### src/rtl/awg_wave_loader.sv
// Write-side sequencer for the AWG dual-URAM waveform store: turns an AXI-stream
// of 16-bit samples into row/col/we writes, 8 lanes per URAM half per row.
module awg_wave_loader #(
  parameter int unsigned RAM_DEPTH       = 16,
  parameter int unsigned GPIO_DATA_WIDTH = 16
) (
  input  logic                       s00_axis_aclk,
  input  logic                       s00_axis_areset,
  input  logic                       start,
  input  logic [31:0]                num_points,
  input  logic [GPIO_DATA_WIDTH-1:0] s00_axis_tdata,
  input  logic                       s00_axis_tvalid,
  input  logic                       s00_axis_tlast,
  output logic                       s00_axis_tready,
  output logic [1:0]                 we,
  output logic [RAM_DEPTH-1:0]       row,
  output logic [2:0]                 col,
  output logic [GPIO_DATA_WIDTH-1:0] gpio_data_out,
  output logic [31:0]                MAX_POINTS,
  output logic                       busy,
  output logic                       done,
  output logic                       err,
  output logic [1:0]                 err_code
);

  localparam int unsigned KW       = RAM_DEPTH + 5;
  localparam logic [32:0] MAX_ROWS = 33'd1 << RAM_DEPTH;

  localparam logic [1:0] WE_PLAY  = 2'd0;
  localparam logic [1:0] WE_URAM0 = 2'd1;
  localparam logic [1:0] WE_URAM1 = 2'd2;
  localparam logic [1:0] WE_HOLD  = 2'd3;

  localparam logic [1:0] ERR_LEN   = 2'd1;
  localparam logic [1:0] ERR_EARLY = 2'd2;
  localparam logic [1:0] ERR_NOEND = 2'd3;

  typedef enum logic [1:0] {
    IDLE  = 2'd0,
    LOAD  = 2'd1,
    FLUSH = 2'd2
  } state_t;

  state_t          state;
  logic [KW-1:0]   k;
  logic [KW-1:0]   last_k;
  logic [31:0]     np_m1;
  logic            abort;
  logic            len_ok;
  logic            beat;

  // Legal lengths are 1 .. 2^RAM_DEPTH rows.
  assign len_ok = (num_points != 32'd0) && ({1'b0, num_points} <= MAX_ROWS);
  assign beat   = (state == LOAD) && s00_axis_tvalid && s00_axis_tready;

  always_ff @(posedge s00_axis_aclk or posedge s00_axis_areset) begin
    if (s00_axis_areset) begin
      state           <= IDLE;
      k               <= '0;
      last_k          <= '0;
      np_m1           <= '0;
      abort           <= 1'b0;
      s00_axis_tready <= 1'b0;
      we              <= WE_PLAY;
      row             <= '0;
      col             <= '0;
      gpio_data_out   <= '0;
      MAX_POINTS      <= '0;
      busy            <= 1'b0;
      done            <= 1'b0;
      err             <= 1'b0;
      err_code        <= '0;
    end else begin
      done <= 1'b0;
      case (state)
        IDLE: begin
          if (start) begin
            if (len_ok) begin
              np_m1           <= num_points - 32'd1;
              // 16*num_points-1 == {num_points-1, 4'hF}
              last_k          <= KW'({num_points - 32'd1, 4'hF});
              k               <= '0;
              abort           <= 1'b0;
              err             <= 1'b0;
              err_code        <= '0;
              s00_axis_tready <= 1'b1;
              busy            <= 1'b1;
              we              <= WE_HOLD;
              state           <= LOAD;
            end else begin
              err      <= 1'b1;
              err_code <= ERR_LEN;
            end
          end
        end

        LOAD: begin
          if (beat) begin
            we            <= k[3] ? WE_URAM1 : WE_URAM0;
            row           <= k[RAM_DEPTH+3:4];
            col           <= k[2:0];
            gpio_data_out <= s00_axis_tdata;
            k             <= k + KW'(1);
            if (k == last_k) begin
              s00_axis_tready <= 1'b0;
              state           <= FLUSH;
              if (!s00_axis_tlast) begin
                err      <= 1'b1;
                err_code <= ERR_NOEND;
              end
            end else if (s00_axis_tlast) begin
              // Early tlast: keep the beat, then abandon the load.
              s00_axis_tready <= 1'b0;
              abort           <= 1'b1;
              err             <= 1'b1;
              err_code        <= ERR_EARLY;
              state           <= FLUSH;
            end
          end else begin
            we <= WE_HOLD;
          end
        end

        FLUSH: begin
          we    <= WE_PLAY;
          busy  <= 1'b0;
          state <= IDLE;
          if (!abort) begin
            MAX_POINTS <= np_m1;
            done       <= 1'b1;
          end
        end

        default: begin
          s00_axis_tready <= 1'b0;
          busy            <= 1'b0;
          we              <= WE_PLAY;
          state           <= IDLE;
        end
      endcase
    end
  end

endmodule

### config.mk
export PLATFORM = ihp-sg13g2
export DESIGN_NAME = awg_wave_loader
export DESIGN_NICKNAME = d
export VERILOG_FILES = /design/src/rtl/awg_wave_loader.sv
export SDC_FILE = /design/constraint.sdc
export NUM_CORES = 1
export LEC_CHECK = 0
export ABC_AREA = 1
export BUFFER_PORTS_ARGS = -buffer_cell sg13g2_buf_2
export CAP_MARGIN = 10
export CORE_MARGIN = 22
export CORE_UTILIZATION = 55
export CTS_BUF_LIST = sg13g2_buf_2 sg13g2_buf_4 sg13g2_buf_8
export CTS_CLUSTER_DIAMETER = 50
export CTS_CLUSTER_SIZE = 7
export DETAILED_ROUTE_END_ITERATION = 10
export PLACE_DENSITY_LB_ADDON = 0.05
export SLEW_MARGIN = 20
export SYNTH_ARGS = -nofsm -noshare
export SYNTH_HDL_FRONTEND = slang
export SYNTH_SLANG_ARGS = --single-unit
### constraint.sdc
create_clock -name s00_axis_aclk -period 4.3 [get_ports s00_axis_aclk]
set_clock_uncertainty 0.15 [all_clocks]
set_input_delay 0.645 -clock s00_axis_aclk [delete_from_list [all_inputs] [get_ports s00_axis_aclk]]
set_output_delay 0.645 -clock s00_axis_aclk [all_outputs]
set_load 0.05 [all_outputs]
---- After elaboration in Yosys (flattened, before gate mapping) ----
Index checks and enable logic that the tools add are counted.
storage, ports and cells
  input port bits ......................... 53
  bits in registers ....................... 152
  output and inout port bits .............. 75
  logic and storage cells ................. 89
cells by class
  order comparisons ....................... 1
  bitwise gates (word level) .............. 3
  eq/ne operators ......................... 10
  reductions and logical operators ........ 16
  add/subtract/negate cells ............... 2
  multiplexer cells ....................... 42
operators by type and width
  kind                     count
  $mux W21                 3
  $pmux W21 S2             1
  $le A32 B17 Y1 const B   1
  $reduce_bool A32 Y1      1
  $sub A32 B1 Y32 const B  1
  $mux W2                  13
  $add A21 B1 Y21 const B  1
  $eq A21 B21 Y1           1
  $mux W1                  18
  $pmux W2 S2              3
  $ne A2 B2 Y1 const B     5
  $reduce_and A5 Y1        2
  $reduce_and A4 Y1        2
  $pmux W1 S2              3
  $reduce_and A2 Y1        3
  $reduce_and A3 Y1        2
  $reduce_and A6 Y1        1
  $logic_and A1 B1 Y1      3
  $ne A3 B2 Y1 const B     1
  $ne A3 B3 Y1 const B     1
  $not A1 Y1               3
  $pmux W1 S3              1
  $eq A2 B1 Y1 const B     1
  $eq A2 B2 Y1 const B     1
  other kinds (2)          2

---- Depth between registers and ports, before layout ----
Gate-level depths: netlist of the first run.
  word-level depth ........................ 5
  gate-level depth with buffers ........... 16
  gate-level depth less buffers ........... 14

---- Worst setup path after synthesis of the first run ----
OpenSTA, ideal clock, no wires.
  kind .................................... input to register
  start ................................... input num_points[0]
  end ..................................... register k[9]
  setup slack ............................. 2.004 ns
  arrival ................................. 2.018 ns
  stages on the path ...................... 14
  setup time .............................. 0.128 ns
  data required time ...................... 4.022 ns
  path buffers ............................ 3
  cells stage by stage .................... nor2_2 > nand3_1 > nor3_2 > nand3_1 > nor3_2 > nand3_1 > nand2_2 > nand3_1 > buf_2 > nand2_2 > buf_8 > buf_4 > nand4_1 > o21ai_1
between the ends
  word-level cells in the longest chain between the ends .. 4
  elaborated cells on any way between the ends .. 5
  classes of those cells .................. order compare (1); eq/ne (1); reduce/logical (3)
ends and longest elaborated chain
  item                                                          RTL line  source
  from (decl)                                                   10        input logic [31:0] num_points,
  $le A32 B17 Y1 / $reduce_bool A32 Y1 (equally long branches)  53        assign len_ok = (num_points != 32'd0) && ({1'b0, num_points} <= MAX_ROWS);
  $logic_and A1 B1 Y1 (*)                                       53
  $ne A2 B2 Y1 (no line) (*)                                    --
  $reduce_and A4 Y1 (no line) (*)                               --
  to (signal assigned)                                          103       k <= k + KW'(1);
  to (decl)                                                     45        logic [KW-1:0] k;
Every way passes the cells marked *; elsewhere a longest branch is shown, timed or not.
A chain may end at the register's enable or synchronous reset.

---- Worst setup path after layout of the first run ----
  start ................................... input num_points[0]
  end ..................................... register k[8]
Same word-level chain as after synthesis.

==> results.md, run 1 <==
* Outcome: finished, violations left
* Violated checks: max-fanout violations
* Cells after synthesis at 585
* Synth cell types at 27
* Tap cells at 0
* Drt wl/cell at 25.53 um
* Max incr delay on CP at 0.24 ns
* Post-DP HPWL at 15890 um
* Synth Cell Area at 10560 sq um
* Peak Freq at 387.9 MHz
* DR DRC count at 0
* Final hold violations at 0
* Fin nets at 841
* Length of routed Metal4 wiring at 336 um
* Slew headroom at 88.90%
* DR pass1 iterations at 4
* CTS hold repair buffers at 0
* Actual slew at the worst max-slew pin at 0.2784 ns
* Flops & latches, synth at 132
* Setup TNS at 0 ns
* Ports at 128
* Initial antenna violation count at 0
* Commonest non-fill, non-tap cell in the layout: dfrbpq_1
* Die H at 182.6 um
* Syn_nets at 638
* TritonCTS Sinks at 132
* Worst setup SP type: primary input
* Commonest cells after routing, fill and taps aside: dfrbpq_1 (132), buf_2 (127), inv_1 (76), nand2_1 (76), o21ai_1 (72)
* Psw at 0.0003680 W
* Kind of critical path: primary input to register
* Critical path's slowest cell: nand3_1
* Critical Path RT at 4.44 ns
* Initial core utilization at 56.14%
* Wire length on Metal3 at 9293 um
* Sw frac at 14.44%
* CTS-repair resized insts at 0
* Layout area overhead at 20.61%
* Via density at 5.695
* Max-fanout violation count at 1
* Remaining global-route overflow at 0
* Chip width at 182.6 um
* Comb pwr share at 2.0%
* Min Clock Period, post-route at 2.578 ns
* RSZ-0062 raised after global routing: false
* Synth warn at 1
* TritonCTS Buffers at 49
* Clock power share at 35.0%
* Fin. max-slew vios at 0
* IO Port Bufs at 127
* Largest delay share family, worst path: simple AND/OR/NAND/NOR gates
* Skew-Pair Late Insertion Delay at 0.42 ns
* Sequential share of power at 63.0%
* Lkg Pwr at 452.2 nW
* Fillers at 931
* Final setup vio count at 0
* Clock tree buffer depth at 3
* Metal2 WL at 10520 um
* Post-CTS setup repair buffer count at 0
* Critical path arrival at 2.72 ns
* Die area at 33330 sq um
* Internal Power at 0.002179 W
* Average size of a mapped cell at 18.05 sq um
* First-pass GRT wire length at 31500 um
* CP endpoint kind: register
* Largest net degree at the start of global routing at 17
* Final GP Congestion at 0.5918
* Clk slew on worst S/H paths at 0.04 ns
* Cell Pwr Density at 200.0 nW/um^2
* Fin Hold WS at 0.1273 ns
* Vias at 4499
* Share of layout cells above drive strength 1 at 23.16%
* CP max FO at 8
* Max-cap violations at 0
* Critical-path cell list: buf_2, nor2_2, nand3_1, nor3_2, nand3_1, nor3_2, nand3_1, nand2_2, nand3_1, nand2_2, buf_1, buf_1, nand3b_1, o21ai_1
* Vias in the first global route at 4788
* Critical path's most frequent cell: nand3_1
* Tot GR Track Use at 8.215%
* H-tree depth at 5
* WP buf/inv at 3
* Num rows at 36
* Clock root buffer: buf_4
* Number of routed nets with antenna violations at 0
* First DRT Iteration DRCs at 213
* Fin crit share at 59.95%
* CTS tree: built
* Worst min-delay path category: register to register
* Core Area at 18810 sq um
* Diodes inserted at 0
* Max VDD drop at 0.002779 V
* Post-synthesis sequential area ratio at 61.23%
* Drt total wl at 20170 um
[power groups by stage]
| stage | sequential [W] | clock (W) | combinational (W) |
|---|---|---|---|
| finish | 0.00161 | 0.000891 | 0.0000506 |
| global route | 0.00160 | 0.000959 | 0.0000552 |
| CTS | 0.00161 | 0.000898 | 0.0000510 |
| detailed placement | 0.00162 | 0 | 0.0000509 |
| global placement | 0.00162 | 0 | 0.0000492 |
| floorplan | 0.00163 | 0 | 0.0000197 |
[through the flow]
step	area (sq um)	power (W)	instances	utilization (%)	worst slack [ns]
floorplan	10560	0.001653	585	-	1.041
global placement	11860	0.001672	737	63.05	1.454
detailed placement	11860	0.001673	737	63.05	1.303
CTS	12740	0.002555	790	67.72	1.748
global route	12740	0.002619	790	67.72	1.540
finish	12740	0.002548	790	67.72	1.722
[state kept, by name, summed over array words and instances, names as in the netlist, 2 cells and up]
| register | count |
|---|---|
| MAX_POINTS | 32 |
| k | 21 |
| last_k | 17 |
| gpio_data_out | 16 |
| np_m1 | 16 |
| row | 16 |
| col | 3 |
| err_code | 2 |
| state | 2 |
| we | 2 |
[cell usage after synthesis]
cell | number | area, sq um
inv_1 | 72 | 391.9
nor3_2 | 4 | 65.32
a21o_1 | 2 | 25.40
xnor2_1 | 12 | 174.2
o21ai_1 | 72 | 653.2
nor2_1 | 54 | 391.9
a21oi_1 | 26 | 235.9
and2_1 | 1 | 9.072
xor2_1 | 12 | 174.2
nand3b_1 | 3 | 38.10
dfrbpq_1 | 132 | 6467
nor2_2 | 1 | 10.89
nand2_1 | 76 | 551.6
nand2_2 | 2 | 21.77
nor2b_1 | 7 | 63.50
mux2_1 | 31 | 562.5
nand3_1 | 28 | 254.0
nand4_1 | 5 | 54.43
nor4_1 | 6 | 65.32
nor3_1 | 8 | 72.58
nand2b_1 | 3 | 27.22
buf_8 | 1 | 23.59
buf_4 | 1 | 14.52
buf_2 | 6 | 54.43
and4_1 | 1 | 14.52
buf_1 | 17 | 123.4
a22oi_1 | 2 | 21.70
[cell type report]
type | instances | area, sq um | share of cell area (%)
Sequential cell | 132 | 6467 | 50.76
Timing Repair Buffer | 177 | 1515 | 11.89
Multi-Input combinational cell | 356 | 3487 | 27.38
Clock buffer | 49 | 856.4 | 6.723
Inverter | 72 | 391.9 | 3.076
Clock inverter | 4 | 21.77 | 0.1709
[tightest hold or removal path: stages, from the launching register on]
cell	delay, ns
dfrbpq_1	0.17
inv_1	0.04
nor2_1	0.04
[cells by family after synthesis]
| group | Yosys count | share of synthesized area, % |
|---|---|---|
| simple gates | 199 | 15.53 |
| flops | 132 | 61.23 |
| compound gates | 102 | 8.864 |
| buf+inv | 97 | 5.755 |
| mux | 31 | 5.326 |
| xor+xnor | 24 | 3.298 |
[path summary, 6_finish.rpt]
| check | startpoint | endpoint | slack (ns) | cells after the start |
|---|---|---|---|---|
| max | num_points[0] | k[8]$_DFFE_PP0P_ | 1.72 | 14 |
| min | np_m1[25]$_DFFE_PP0P_ | np_m1[25]$_DFFE_PP0P_ | 0.13 | 2 |
| max in group asynchronous | s00_axis_areset | gpio_data_out[2]$_DFFE_PP0P_ | 2.72 | 6 |
| min reg2reg | np_m1[25]$_DFFE_PP0P_ | np_m1[25]$_DFFE_PP0P_ | 0.13 | 2 |
| min in group asynchronous | s00_axis_areset | k[20]$_DFFE_PP0P_ | 0.38 | 2 |
| max reg2reg | k[3]$_DFFE_PP0P_ | k[20]$_DFFE_PP0P_ | 2.07 | 12 |
[layer usage]
layer	up-vias	part of all wire, %	global-route usage (%)
Metal5	-	0.10	0
Metal4	4	1.7	0
Metal3	59	46	13.54
Metal2	2006	52	20.04
Metal1	2430	-	-
(Power assumes the default switching activity.)
==> run 2, diff against run 1 <==
Settings changed: CORE_UTILIZATION 55 to 51.
Clock period 4.3 ns to 2.24 ns, I/O delays scaled along.
==> results.md, run 2 (synthesized netlist as in run 1, its figures left out) <==
* Via density at 5.715 (+0.36%)
* Max-fanout violation count at 1 (unchanged)
* Fin. max-slew vios at 0 (unchanged)
* Tot GR Track Use at 7.974% (-0.24 points)
* Kind of critical path: register to register
* Top Registers: MAX_POINTS (32), k (21), last_k (17)
* Initial core utilization at 52.62% (-3.5 points)
* Clk slew on worst S/H paths at 0.02 ns (-0.02 ns)
* Most flop-heavy register: MAX_POINTS
* Commonest cells after routing, fill and taps aside: buf_2 (135), dfrbpq_1 (132), nand2_1 (76)
* H-tree depth at 5 (unchanged)
* First DRT Iteration DRCs at 222 (+4.2%)
* Number of routed nets with antenna violations at 0 (unchanged)
* Crit path launch: k[3]$_DFFE_PP0P_
* Max incr delay on CP at 0.23 ns (about the same)
* Drt total wl at 20900 um (+3.6%)
* Die H at 187.9 um (+2.9%)
* Clock power share at 42.5% (+7.5 points)
* Post-route total power at 0.005554 W (+120%)
* Cell Pwr Density at 421.7 nW/um^2 (+110%)
* Post-CTS setup repair buffer count at 0 (unchanged)
* Ports at 128 (unchanged)
* Critical path arrival at 1.97 ns (-0.75 ns)
* Critical path's slowest cell: dfrbpq_1
* TritonCTS Sinks at 132 (unchanged)
* Violated checks: max-fanout violations
* RSZ-0062 raised after global routing: false
* Drt wl/cell at 25.99 um (+1.8%)
* Final setup vio count at 0 (unchanged)
* Fin crit share at 86.80%
* Sequential share of power at 55.7% (-7.3 points)
* Vias in the first global route at 4907 (+2.5%)
* Commonest non-fill, non-tap cell in the layout: buf_2
* Lkg Pwr at 519.8 nW (+15%)
* Critical path's most frequent cell: nand3_1
* Setup TNS at 0 ns (unchanged)
* Vias at 4595 (+2.1%)
* CP endpoint kind: register
* Post-DP HPWL at 16280 um (+2.5%)
* First-pass GRT wire length at 32600 um (+3.5%)
* Max VDD drop at 0.003329 V (+20%)
* Initial antenna violation count at 0 (unchanged)
* Fin nets at 855 (+1.7%)
* Fin Hold WS at 0.06582 ns (-0.06147 ns)
* Internal Power at 0.004732 W (+120%)
* Tap cells at 0 (unchanged)
* Die area at 35310 sq um (+5.9%)
* Critical Path RT at 2.27 ns (-2.17 ns)
* Clock root buffer: buf_8
* RR Startpoint: k[3]$_DFFE_PP0P_
* IO Port Bufs at 127 (unchanged)
* Slew headroom at 84.11% (-4.8 points)
* Remaining global-route overflow at 0 (unchanged)
* Skew-Pair Late Insertion Delay at 0.30 ns (-0.12 ns)
* Num rows at 37 (+2.8%)
* Chip width at 187.9 um (+2.9%)
* Comb pwr share at 1.8% (-0.2 points)
* DR pass1 iterations at 4 (unchanged)
* Final GP Congestion at 0.5858 (-1.0%)
* TritonCTS Buffers at 49 (unchanged)
* Sw frac at 14.79% (+0.35 points)
* Worst min-delay path category: primary input to register
* CTS tree: built
* Share of layout cells above drive strength 1 at 24.00% (+0.84 points)
* CP max FO at 4 (-4)
* CTS-repair resized insts at 0 (unchanged)
* Clock tree buffer depth at 3 (unchanged)
* Worst setup SP type: register
* Critical-path cell list: nand2_1, nor2_1, nand3_1, nor3_2, nand3_1, nor3_2, nand3_1, nor3_1, nand3_1, nand2_1, nand2_1, nor2b_1
* Diodes inserted at 0 (unchanged)
* Actual slew at the worst max-slew pin at 0.3984 ns (+0.1201 ns)
* Final hold violations at 0 (unchanged)
* Number of flip-flops in the largest register at 32 (unchanged)
* Max-cap violations at 0 (unchanged)
* Largest net degree at the start of global routing at 17 (unchanged)
* CTS hold repair buffers at 0 (unchanged)
* Outcome: finished, violations left
* Peak Freq at 514.3 MHz
* Psw at 0.0008214 W (+120%)
* Worst hold start: num_points[0]
* DR DRC count at 0 (unchanged)
* Min Clock Period, post-route at 1.944 ns
* Core Area at 20070 sq um (+6.7%)
* Layout area overhead at 24.72%
run 2: changes by cell type in the layout (fill, tap and decap cells not counted):
cell / previous run / this run
inv_2: 0 / 1
buf_4: 33 / 0
buf_8: 16 / 50
buf_2: 127 / 135
buf_1: 50 / 55
inv_1: 76 / 75
run 2: routing by layer:
metal	global-route usage, %	wire, um	vias up
Metal4	0	274	0
Metal2	19.21	10790	2082
Metal5	0	0	-
Metal1	-	-	2461
Metal3	13.33	9831	52
run 2: final timing paths:
check,end,slack [ns],cells after the start
max,k[20]$_DFFE_PP0P_,0.30,12
min,last_k[4]$_DFFE_PP0P_,0.07,2
max reg2reg,k[20]$_DFFE_PP0P_,0.30,12
min reg2reg,np_m1[25]$_DFFE_PP0P_,0.13,2
max in group asynchronous,MAX_POINTS[5]$_DFFE_PP0P_,1.21,5
min in group asynchronous,MAX_POINTS[20]$_DFFE_PP0P_,0.27,3
run 2: critical path, delay by kind of cell (launching register included):
family,cells,cell delay [ns]
DFF,1,0.23
and+or+nand+nor,12,1.46
run 2: power groups by stage:
stage	registers, W	clock network (W)	logic [W]
final	0.00309	0.00236	0.0000998
after global routing	0.00309	0.00251	0.000110
after CTS	0.00309	0.00239	0.000101
after detailed placement	0.00311	0	0.000101
after global placement	0.00311	0	0.0000987
after floorplan	0.00312	0	0.0000378
run 2: layout make-up:
| cell class | count | area (sq um) |
|---|---|---|
| timing repair buffer | 191 | 1647 |
| inverter | 72 | 393.7 |
| clock inverter | 4 | 21.77 |
| clock buffer | 49 | 1156 |
| sequential | 132 | 6467 |
| fill | 989 | 6900 |
| multi-input combinational | 356 | 3487 |
run 2: per-stage QoR:
stage	setup slack (ns)	std cells	util (%)	area [sq um]
after floorplan	0.2534	585	-	10560
after global placement	0.1473	751	59.76	12000
after detailed placement	0.08841	751	59.76	12000
after CTS	0.3232	804	65.62	13170
after global routing	0.06340	804	65.62	13170
final	0.2957	804	65.62	13170
==> run 3, diff against run 2 <==
Settings changed: SETUP_SLACK_MARGIN set to 0.4.
==> results.md, run 3 (synthesized netlist as in run 1, its figures left out) <==
* Outcome: finished, violations left
* Violated checks: max-fanout violations
* DR DRC count at 0 (unchanged)
* Skew-Pair Late Insertion Delay at 0.30 ns (about the same)
* Sw frac at 14.63% (-0.15 points)
* Commonest cells after routing, fill and taps aside: buf_2 (136), dfrbpq_1 (125), buf_1 (75)
* Die H at 187.9 um (unchanged)
* Worst hold start: num_points[0]
* R2R setup slack at 0.41 ns (+0.11 ns)
* Most flop-heavy register: MAX_POINTS
* Via density at 5.758 (+0.76%)
* Number of routed nets with antenna violations at 0 (unchanged)
* Commonest non-fill, non-tap cell in the layout: buf_2
* Comb pwr share at 1.8% (about the same)
* Setup TNS at 0 ns (unchanged)
* Diodes inserted at 0 (unchanged)
* Clock root buffer: buf_8
* IO Port Bufs at 127 (unchanged)
* Tap cells at 0 (unchanged)
* Drt total wl at 21430 um (+2.6%)
* Top Registers: MAX_POINTS (32), k (21), last_k (17)
* Hold EP: last_k[4]$_DFFE_PP0P_
* Metal4 Usage GRT at 0.1757% (+0.18 points)
* Actual slew at the worst max-slew pin at 0.2876 ns (-0.1108 ns)
* Psw at 0.0008115 W (-1.2%)
* CP endpoint kind: register
* Worst r2r dst: k[19]$_DFFE_PP0P_
* Metal2 GRT Util at 19.37% (+0.16 points)
* First-pass GRT wire length at 32590 um (about the same)
* Fillers at 960 (-2.9%)
* Reg2reg path depth at 12 (unchanged)
* Remaining global-route overflow at 0 (unchanged)
* RR Startpoint: k[3]$_DFFE_PP0P_
* Initial antenna violation count at 0 (unchanged)
* Number of flip-flops in the largest register at 32 (unchanged)
* First DRT Iteration DRCs at 192 (-14%)
* Slew headroom at 88.53% (+4.4 points)
* Critical path arrival at 1.86 ns (-0.11 ns)
* Length of routed Metal4 wiring at 500 um (+82%)
* Max VDD drop at 0.004498 V (+35%)
* Layout area overhead at 28.16%
* Worst setup SP type: register
* RSZ-0062 raised after global routing: true
* Wire length on Metal3 at 9718 um (-1.1%)
* Final instance area at 13540 sq um (+2.8%)
* Most Crowded Layer GR: Metal2
* Kind of critical path: register to register
* TritonCTS Sinks at 132 (unchanged)
* Clock tree buffer depth at 3 (unchanged)
* Vias in the first global route at 4877 (-0.61%)
* Max-fanout violation count at 1 (unchanged)
* Fin. max-slew vios at 0 (unchanged)
* Tot GR Track Use at 7.963% (-0.011 points)
* Vias at 4791 (+4.3%)
* H-tree depth at 5 (unchanged)
* Final GP Congestion at 0.5625 (-4.0%)
* Initial core utilization at 52.62% (unchanged)
* WHS Path Cells at 2 (unchanged)
* Post-DP HPWL at 16410 um (+0.81%)
* Internal Power at 0.004733 W (about the same)
* DP Area at 12000 sq um (unchanged)
* DR pass1 iterations at 4 (unchanged)
* Ports at 128 (unchanged)
* GRT Metal3 Usage at 13.03% (-0.30 points)
* Worst min-delay path category: primary input to register
* CP max FO at 4 (unchanged)
* Critical Path RT at 2.26 ns (about the same)
* Final setup vio count at 0 (unchanged)
* Fin crit share at 81.77% (-5.0 points)
* Peak Freq at 546.0 MHz (+6.2%)
* Final hold violations at 0 (unchanged)
* Clk slew on worst S/H paths at 0.02 ns (about the same)
* CTS tree: built
* Drt wl/cell at 25.76 um (-0.90%)
* Num rows at 37 (unchanged)
* Min Clock Period, post-route at 1.832 ns (-0.1127 ns)
* Fin nets at 883 (+3.3%)
* Largest net degree at the start of global routing at 17 (unchanged)
* Clock power share at 42.4% (about the same)
* Max-cap violations at 0 (unchanged)
* TritonCTS Buffers at 49 (unchanged)
* Metal2 WL at 11210 um (+3.9%)
* Cell Pwr Density at 409.7 nW/um^2 (-2.8%)
* Core Area at 20070 sq um (unchanged)
* Die area at 35310 sq um (unchanged)
* Chip width at 187.9 um (unchanged)
* Lkg Pwr at 506.9 nW (-2.5%)
* Share of layout cells above drive strength 1 at 26.68% (+2.7 points)
* Sequential share of power at 55.8% (about the same)
run 3: worst max path at each step:
stage                      from           endpoint  slack [ns]  depth (start not counted)
6_report       k[3]$_DFFE_PP0P_  k[19]$_DFFE_PP0P_        0.41                         12
3_3_place_gp      num_points[0]  k[13]$_DFFE_PP0P_        0.19                         16
3_5_place_dp      num_points[0]  k[20]$_DFFE_PP0P_        0.10                         15
4_1_cts        k[0]$_DFFE_PP0P_  k[18]$_DFFE_PP0P_        0.36                         12
5_1_grt        k[0]$_DFFE_PP0P_  k[20]$_DFFE_PP0P_        0.23                         12
2_1_floorplan     num_points[0]   k[3]$_DFFE_PP0P_        0.26                         15
run 3: critical path: stages (launching register included):
cell,delay (ns)
dfrbpq_2,0.21
nand2_1,0.07
nor2_2,0.07
nand3_1,0.13
nor3_2,0.15
nand3_1,0.14
nor3_2,0.15
nand3_1,0.16
nor3_2,0.17
buf_1,0.11
nor2b_2,0.10
o21ai_1,0.06
nor2b_1,0.05
run 3: power groups by stage:
| stage | Sequential [W] | Combinational [W] | Clock (W) |
|---|---|---|---|
| detailed placement | 0.00311 | 0.000101 | 0 |
| finish | 0.00309 | 0.000101 | 0.00235 |
| floorplan | 0.00312 | 0.0000380 | 0 |
| CTS | 0.00309 | 0.000101 | 0.00238 |
| global route | 0.00309 | 0.000111 | 0.00250 |
| global placement | 0.00311 | 0.0000984 | 0 |
run 3: what timing repair did:
action | CTS | global route
resized for setup | 2 | 32
pin swaps | 3 | 16
hold buffers | 0 | 0
setup endpoints to repair | 7 | 37
setup buffers | 3 | 26
run 3: area by class of cell:
cell class	count	area [sq um]	area share [%]
Timing Repair Buffer	219	1931	14.26
Inverter	72	402.8	2.976
Multi-Input combinational cell	356	3545	26.19
Sequential cell	132	6479	47.87
Clock buffer	49	1156	8.539
Clock inverter	4	21.77	0.1609
run 3: per-stage QoR:
step	power [W]	utilization, %	std cells	worst slack, ns	hold slack, ns
after floorplan	0.003157	-	585	0.2580	0.1049
after global placement	0.003213	59.76	750	0.1944	0.1173
after detailed placement	0.003215	59.76	750	0.1022	0.1187
after CTS	0.005573	65.82	806	0.3647	0.05496
after global routing	0.005697	67.43	832	0.2275	0.05875
final	0.005545	67.43	832	0.4084	0.07251
run 3: routing by layer:
layer / share of wire (%) / vias to the layer above
Metal5: 0 / -
Metal4: 2.3 / 0
Metal3: 45 / 85
Metal2: 52 / 2185
Metal1: - / 2521
